The PDK used here is IHP SG13G2 with a modified .lib file: the timing, capacitance and power values were changed, while the .lef, .gds and wire RC files are unchanged. All results below are for the modified .lib, and differ from what the original PDK gives.

[config.mk]
export PLATFORM = ihp-sg13g2
export DESIGN_NAME = msrv32_reg_block
export DESIGN_NICKNAME = d
export VERILOG_FILES = /design/src/rtl/msrv32_pkg.sv /design/src/rtl/msrv32_reg_block.sv
export SDC_FILE = /design/constraint.sdc
export NUM_CORES = 1
export LEC_CHECK = 0
export BUFFER_PORTS_ARGS = -buffer_cell sg13g2_buf_2
export CORE_UTILIZATION = 48
export CTS_BUF_LIST = sg13g2_buf_8 sg13g2_buf_16
export DETAILED_ROUTE_END_ITERATION = 8
export GPL_ROUTABILITY_DRIVEN = 0
export LIB_FILES = /design/modified/sg13g2_stdcell_typ_1p20V_25C.lib
export PLACE_DENSITY = 0.89
export REMOVE_ABC_BUFFERS = 1
export SYNTH_ARGS = -nofsm -noshare
export SYNTH_HDL_FRONTEND = slang
export SYNTH_SLANG_ARGS = --single-unit
[constraint.sdc]
create_clock -name clk_in -period 0.8 [get_ports clk_in]
set_input_delay 0.08 -clock clk_in [delete_from_list [all_inputs] [get_ports clk_in]]
set_output_delay 0.08 -clock clk_in [all_outputs]
set_load 0.02 [all_outputs]
[src/rtl/msrv32_pkg.sv]
`default_nettype none
// ============================================================================
// Module      : msrv32_pkg
// Description : Shared msrv32 core constants and the PC type.
// Revision    : 1.0 - initial release
// ============================================================================
package msrv32_pkg;

  localparam int unsigned XLEN = 32;
  localparam logic [XLEN-1:0] BOOT_ADDRESS = 32'h0000_0000;

  typedef logic [XLEN-1:0] pc_t;

endpackage : msrv32_pkg
`default_nettype wire

[src/rtl/msrv32_reg_block.sv]
`default_nettype none
// ============================================================================
// Module      : msrv32_reg_block
// Description : PC register (pipeline stage 1); loads next PC every cycle,
//               synchronous reset loads BOOT_ADDRESS.
// Revision    : 1.0 - initial release
// ============================================================================
module msrv32_reg_block
  import msrv32_pkg::*;
#(
  parameter int unsigned     XLEN         = msrv32_pkg::XLEN,
  parameter logic [XLEN-1:0] BOOT_ADDRESS = msrv32_pkg::BOOT_ADDRESS
) (
  input  wire logic [XLEN-1:0] pc_mux_in,
  input  wire logic            clk_in,
  input  wire logic            rst_in,
  output logic      [XLEN-1:0] pc_out
);

  logic [XLEN-1:0] pc_d;
  logic [XLEN-1:0] pc_q;

  always_comb begin
    pc_d = pc_mux_in;
    if (rst_in) begin
      pc_d = BOOT_ADDRESS;
    end
  end

  always_ff @(posedge clk_in) begin
    pc_q <= pc_d;
  end

  assign pc_out = pc_q;

`ifndef SYNTHESIS
  logic seen_rst_q;

  always_ff @(posedge clk_in) begin
    if (rst_in) begin
      seen_rst_q <= 1'b1;
    end
  end

  a_rst_known : assert property (@(posedge clk_in) !$isunknown(rst_in))
    else $error("rst_in is X/Z");

  a_mux_known : assert property (@(posedge clk_in) !rst_in |-> !$isunknown(pc_mux_in))
    else $warning("pc_mux_in is X outside reset");

  a_boot_after_rst : assert property (@(posedge clk_in) $past(rst_in) |-> pc_out == BOOT_ADDRESS)
    else $error("pc_out not BOOT_ADDRESS after reset edge");

  // Before the first reset the previous-cycle input may have no history.
  a_follow_mux : assert property (@(posedge clk_in)
                                  ($past(seen_rst_q) && !$past(rst_in)) |-> pc_out == $past(pc_mux_in))
    else $error("pc_out does not match previous pc_mux_in");
`endif

endmodule : msrv32_reg_block
`default_nettype wire

[ihp-sg13g2_excerpts/config.mk]
# Excerpt of ihp-sg13g2/config.mk
# A value set with ?= is a default, which the design's own settings replace.
export DONT_USE_CELLS += \
sg13g2_lgcp_1 \
sg13g2_sighold \
sg13g2_slgcp_1 \
sg13g2_dfrbp_2
export IO_PLACER_V ?= Metal2
export IO_PLACER_H ?= Metal3
export CORE_MARGIN ?= 17.5
export PLACE_DENSITY ?= 0.65
export MIN_ROUTING_LAYER    ?= Metal2
export MAX_ROUTING_LAYER    ?= Metal5
[ihp-sg13g2_excerpts/tech.lef]
# Excerpt of ihp-sg13g2/lef/sg13g2_tech.lef
LAYER Metal1
  TYPE ROUTING ;
  DIRECTION HORIZONTAL ;
  PITCH 0.42 ;
  WIDTH 0.16 ;
END Metal1
LAYER Metal2
  TYPE ROUTING ;
  DIRECTION VERTICAL ;
  PITCH 0.48 ;
  WIDTH 0.20 ;
END Metal2
LAYER Metal3
  TYPE ROUTING ;
  DIRECTION HORIZONTAL ;
  PITCH 0.42 ;
  WIDTH 0.20 ;
END Metal3
LAYER Metal4
  TYPE ROUTING ;
  DIRECTION VERTICAL ;
  PITCH 0.48 ;
  WIDTH 0.20 ;
END Metal4
LAYER Metal5
  TYPE ROUTING ;
  DIRECTION HORIZONTAL ;
  PITCH 0.42 ;
  WIDTH 0.20 ;
END Metal5
# Excerpt of ihp-sg13g2/lef/sg13g2_stdcell.lef
SITE CoreSite
  CLASS CORE ;
  SIZE 0.48 BY 3.78 ;
END CoreSite
[ihp-sg13g2_excerpts/setRC.tcl]
# Excerpt of ihp-sg13g2/setRC.tcl
# Resistance in kohm and capacitance in pF, per um of wire. Final timing uses extracted values instead.
set_layer_rc -layer Metal2 -resistance 2.53519E-03 -capacitance 1.69121E-04
set_layer_rc -layer Metal3 -resistance 1.54329E-03 -capacitance 1.82832E-04
set_layer_rc -layer Metal4 -resistance 6.31424E-04 -capacitance 1.66454E-04
set_layer_rc -layer Metal5 -resistance 6.84051E-04 -capacitance 8.57431E-05
set_wire_rc -signal -resistance 2.07259E-03 -capacitance 1.73072E-04
set_wire_rc -clock -resistance 2.48603E-03 -capacitance 1.44812E-04
[ihp-sg13g2_excerpts/modified/cells.lib]
/* modified .lib: these are not the original PDK's values */
/* An excerpt, not the whole library; the values are the modified ones that the flow read. Cells:
   for some kinds of gate, the type with the most instances after synthesis. It also covers part of
   the worst setup path after synthesis. Delay tables are given for some arcs of that path, cut to
   the rows and columns near its slews and loads. The other tables are samples, cut to their first
   index points. Everything else is left out. */
/* /design/modified/sg13g2_stdcell_typ_1p20V_25C.lib (modified) */
library (sg13g2_stdcell_typ_1p20V_25C) {
  delay_model : table_lookup;
  capacitive_load_unit (1,pf);
  leakage_power_unit : "1pW";
  time_unit : "1ns";
  voltage_unit : "1V";
  nom_voltage : 1.2;
  power_lut_template (POWER_7x7ds1) {
    variable_1 : input_transition_time;
    variable_2 : total_output_net_capacitance;
  }
  lu_table_template (TIMING_DELAY_7x7ds1) {
    variable_1 : input_net_transition;
    variable_2 : total_output_net_capacitance;
  }
  power_lut_template (passive_POWER_7x1ds1) {
    variable_1 : input_transition_time;
  }
  cell (sg13g2_buf_8) {
    area : 23.5872;
    cell_leakage_power : 789.667;
    pin (X) {
      direction : "output";
      function : "A";
      timing () {
        related_pin : "A";
        timing_sense : positive_unate;
        timing_type : combinational;
        cell_rise (TIMING_DELAY_7x7ds1) {
          index_1 ("0.0186, 0.0966");
          index_2 ("0.001, 0.1872");
          values ( \
            "0.045255, 0.104256", \
            "0.0758796, 0.135833" \
          );
        }
      }
      internal_power () {
        related_pin : "A";
        rise_power (POWER_7x7ds1) {
          index_1 ("0.0186, 0.0966, 0.174");
          index_2 ("0.001, 0.1872");
          values ( \
            "0.031001, 0.0345466", \
            "0.0303904, 0.0328437", \
            "0.030772, 0.0323303" \
          );
        }
      }
    }
    pin (A) {
      direction : "input";
      capacitance : 0.00856578;
    }
  }
  cell (sg13g2_dfrbpq_1) {
    area : 48.9888;
    cell_leakage_power : 525.831;
    pin (Q) {
      direction : "output";
      function : "IQ";
      timing () {
        related_pin : "CLK";
        timing_sense : non_unate;
        timing_type : rising_edge;
        cell_rise (TIMING_DELAY_7x7ds1) {
          index_1 ("0.0186, 0.0966, 0.174");
          index_2 ("0.001, 0.0234");
          values ( \
            "0.173506, 0.245927", \
            "0.21521, 0.288269", \
            "0.243703, 0.316628" \
          );
        }
      }
    }
    pin (CLK) {
      direction : "input";
      capacitance : 0.00246502;
      internal_power () {
        rise_power (passive_POWER_7x1ds1) {
          index_1 ("0.0186, 0.0966, 0.174");
          values ( \
            "0.0127038, 0.0122596, 0.0122899" \
          );
        }
      }
    }
    pin (D) {
      direction : "input";
      capacitance : 0.00126346;
    }
    pin (RESET_B) {
      direction : "input";
      capacitance : 0.00452713;
    }
    ff (IQ,IQN) {
      clear : "RESET_B'";
      clocked_on : "CLK";
      next_state : "D";
    }
  }
  cell (sg13g2_nor2b_2) {
    area : 12.7008;
    cell_leakage_power : 192.747;
    pin (Y) {
      direction : "output";
      function : "!(A+!B_N)";
      timing () {
        related_pin : "A";
        timing_sense : negative_unate;
        timing_type : combinational;
        cell_rise (TIMING_DELAY_7x7ds1) {
          index_1 ("0.0186, 0.0966");
          index_2 ("0.001, 0.0468");
          values ( \
            "0.0334869, 0.181941", \
            "0.0559228, 0.220445" \
          );
        }
      }
      internal_power () {
        related_pin : "B_N";
        rise_power (POWER_7x7ds1) {
          index_1 ("0.0186, 0.0966");
          index_2 ("0.001, 0.0468, 0.078");
          values ( \
            "0.00564394, 0.00596514, 0.00595234", \
            "0.00555183, 0.00586131, 0.00586426" \
          );
        }
      }
    }
    pin (A) {
      direction : "input";
      capacitance : 0.00397016;
    }
    pin (B_N) {
      direction : "input";
      capacitance : 0.00187633;
    }
  }
  cell (sg13g2_tiehi) {
    area : 7.2576;
    cell_leakage_power : 99.293;
    pin (L_HI) {
      direction : "output";
      function : "1";
    }
  }
}
Results with the modified .lib:
The excerpt's cells in the synthesized netlist
{"lib_cell": "dfrbpq_1", "count": 32, "total_area_um2": 1567.6}
{"lib_cell": "nor2b_2", "count": 30, "total_area_um2": 381.0}
{"lib_cell": "buf_8", "count": 3, "total_area_um2": 70.8}
{"lib_cell": "tiehi", "count": 1, "total_area_um2": 7.3}
{"lib_cell": "other types (1)", "count": 2, "total_area_um2": 18.1}
{"lib_cell": "total", "count": 68, "total_area_um2": 2044.8}

Slew, load and delay along the worst setup path after synthesis
No wires, ideal clock.
{"block": "synth_path_start", "kind": "reg2out", "launch_clock_arrival_ns": 0.0000}
{"lib_cell": "dfrbpq_1", "arc": "CLK->Q", "edge_in_out": "rise->rise", "input_transition_ns": 0.0000, "output_load_pF": 0.0200, "arc_delay_ns": 0.2249, "out_arrival_ns": 0.2249}
{"block": "synth_path_end", "t_arrival_ns": 0.2249, "required_ns": 0.7200, "path_slack_ns": 0.4951}

Results with the modified .lib:
==> reports/metrics.cfg <==
[placement]
dp_cells = 167
io_buffers = 65
placed_area_um2 = 2832
dp_hpwl_um = 3272
dp_slack_ns = 0.2737

[clock_tree]
root_buffer = buf_8
cts_tree = built
ctsResizeCount = 0
cts_buffers = 9
cts_setup_buffers = 0
cts_sinks = 32
clkTransAtPathRegs_ns = 0.02
hold_buffers = 0
htreeDepth = 3
cts_buffer_depth = 2

[drt]
antenna_left = 0
routed_wl_um = 3991
dr.pass1.iters = 4
vias = 657
wl_per_cell_um = 22.68
drc = 0
drtIter0Drc = 33
vias_per_cell = 3.733

[final_layout]
multi_input_area_um2 = 399.2
stdcell_area_um2 = 3045
layout.nets = 212
instances_no_fill = 176
fin_util_pct = 77.69
largest_register_ffs = 32
seq_area_um2 = 1568
syn_to_final_growth_pct = 48.89
n_fill_cell = 167
num_antenna_cells = 0
drive_above_1_share_pct = 59.09

[synth]
synth.most_common_cell = dfrbpq_1
synth_flop_cell = dfrbpq_1
ys_types = 5
netlist.top_cell.by_area = dfrbpq_1
synth-compound-area-share_pct = 0
synth-simple-area-share_pct = 19.52
synth_seq_cells = 32
syn-instance-count = 68
yosys-top-cells-count = dfrbpq_1, nor2b_2, buf_8, nor2b_1, tiehi
yosys.area.top_type_share_pct = 76.66
avgSynthCellArea_um2 = 30.07
synth_mux_area_share_pct = 0
synthesis.area_um2 = 2045
ys_warn_count = 1
synthTopCellsByArea = dfrbpq_1, nor2b_2, buf_8
synth_comb_area_leader = simple AND/OR/NAND/NOR gates
synth_xor_area_share_pct = 0
yosysSeqAreaShare_pct = 76.66

[floorplanning]
ios = 66
die-area_um2 = 10050
core-area_um2 = 3919
chipWidth_um = 100.3
taps = 0
fp.dieH_um = 100.3
start_util_pct = 52.18
num_rows = 16

[setup_path]
cp-end-kind = primary output
path_cells = buf_2
cp_max_fo = 1
crit_path_top_delay_cell = dfrbpq_1
timing.critical_path.max_delay_family = flip-flops
cp_slowest_stage_delay_ns = 0.19
cp.required_ns = 0.72
path_class = flop to primary output
cp_num_buf_inv = 1
critPathLaunchType = flop
cp.arrival_ns = 0.41

[power]
p_leak_nw = 106.5
p_switching_mw = 0.5172
clockPowerShare_pct = 27.6
ir_drop_mv = 15.88
p_per_area_nw_per_um2 = 1282
comb_power_share_pct = 5.9
power_frac_seq_pct = 66.5
p_int_mw = 3.387
p_sw_share_pct = 13.25

[global_routing]
grt_pass1_wl_um = 5788
grt_pass1_vias = 774
grt_use_total_pct = 5.867
antenna_found_initial = 0
overflow = 0
grt_max_degree = 9

[sta]
setup_viol_count_final = 0
max_freq_mhz = 2051
hold_viol = 0
slew_violations = 0
relSlewSlack_pct = 93.76
period_minus_slack_ns = 0.4876
finalWorstSetupSlack_ns = 0.3124
drv_fanout = 0
tightest_slew_ns = 0.1564
fin_crit_sh_pct = 60.95
grt_setup_unrepaired = false
tns_ns = 0

[hold_path]
hp-class = primary input to flop

[run]
cap_viol_max_count = 0

[status]
status = completed

-- layer usage --
layer / vias up / wire, um / track usage [%]
Metal1: 421 / - / -
Metal2: 232 / 2370 / 16.63
Metal3: 4 / 1603 / 7.950
Metal4: 0 / 18 / 0
Metal5: - / 0 / 0
-- metrics by stage --
step                      power [mW]  hold slack [ns]
after CTS                      3.931          0.09837
after detailed placement       2.841           0.2324
after floorplan                2.714           0.1356
after global placement         2.833           0.2311
final                          3.905           0.1019
after global routing           4.013          0.09368
-- layout make-up --
class | count | area share [%]
clock buffers | 9 | 6.973
multi-input cells | 32 | 13.11
tie cells | 32 | 7.628
flip-flops and latches | 32 | 51.49
repair buffers | 71 | 20.80
-- power groups by stage --
stage	Combinational [mW]	Clock [mW]	Sequential (mW)
after floorplan	0.0567	0	2.66
after global placement	0.225	0	2.61
after detailed placement	0.231	0	2.61
after CTS	0.233	1.10	2.60
after global routing	0.254	1.16	2.60
final	0.231	1.08	2.60
-- cells by family (layout without fill, tap and decap cells) --
logic type / count (synthesis) / in the layout
simple gates: 32 / 32
other cells: 1 / 32
buf+inv: 3 / 80
flops: 32 / 32
-- cell usage in the layout, fill, tap and decap left out, drive strengths merged --
cell    synthesis  final
nor2b          32     32
tiehi           1     32
dfrbpq         32     32
buf             3     80
-- worst paths after layout --
check / startpoint / end / slack (ns) / depth (start not counted)
min: pc_mux_in[31] / pc_out[31]$_SDFF_PP0_ / 0.10 / 2
max: pc_out[0]$_SDFF_PP0_ / pc_out[0] / 0.31 / 1
Power figures use the tool's default switching activity.
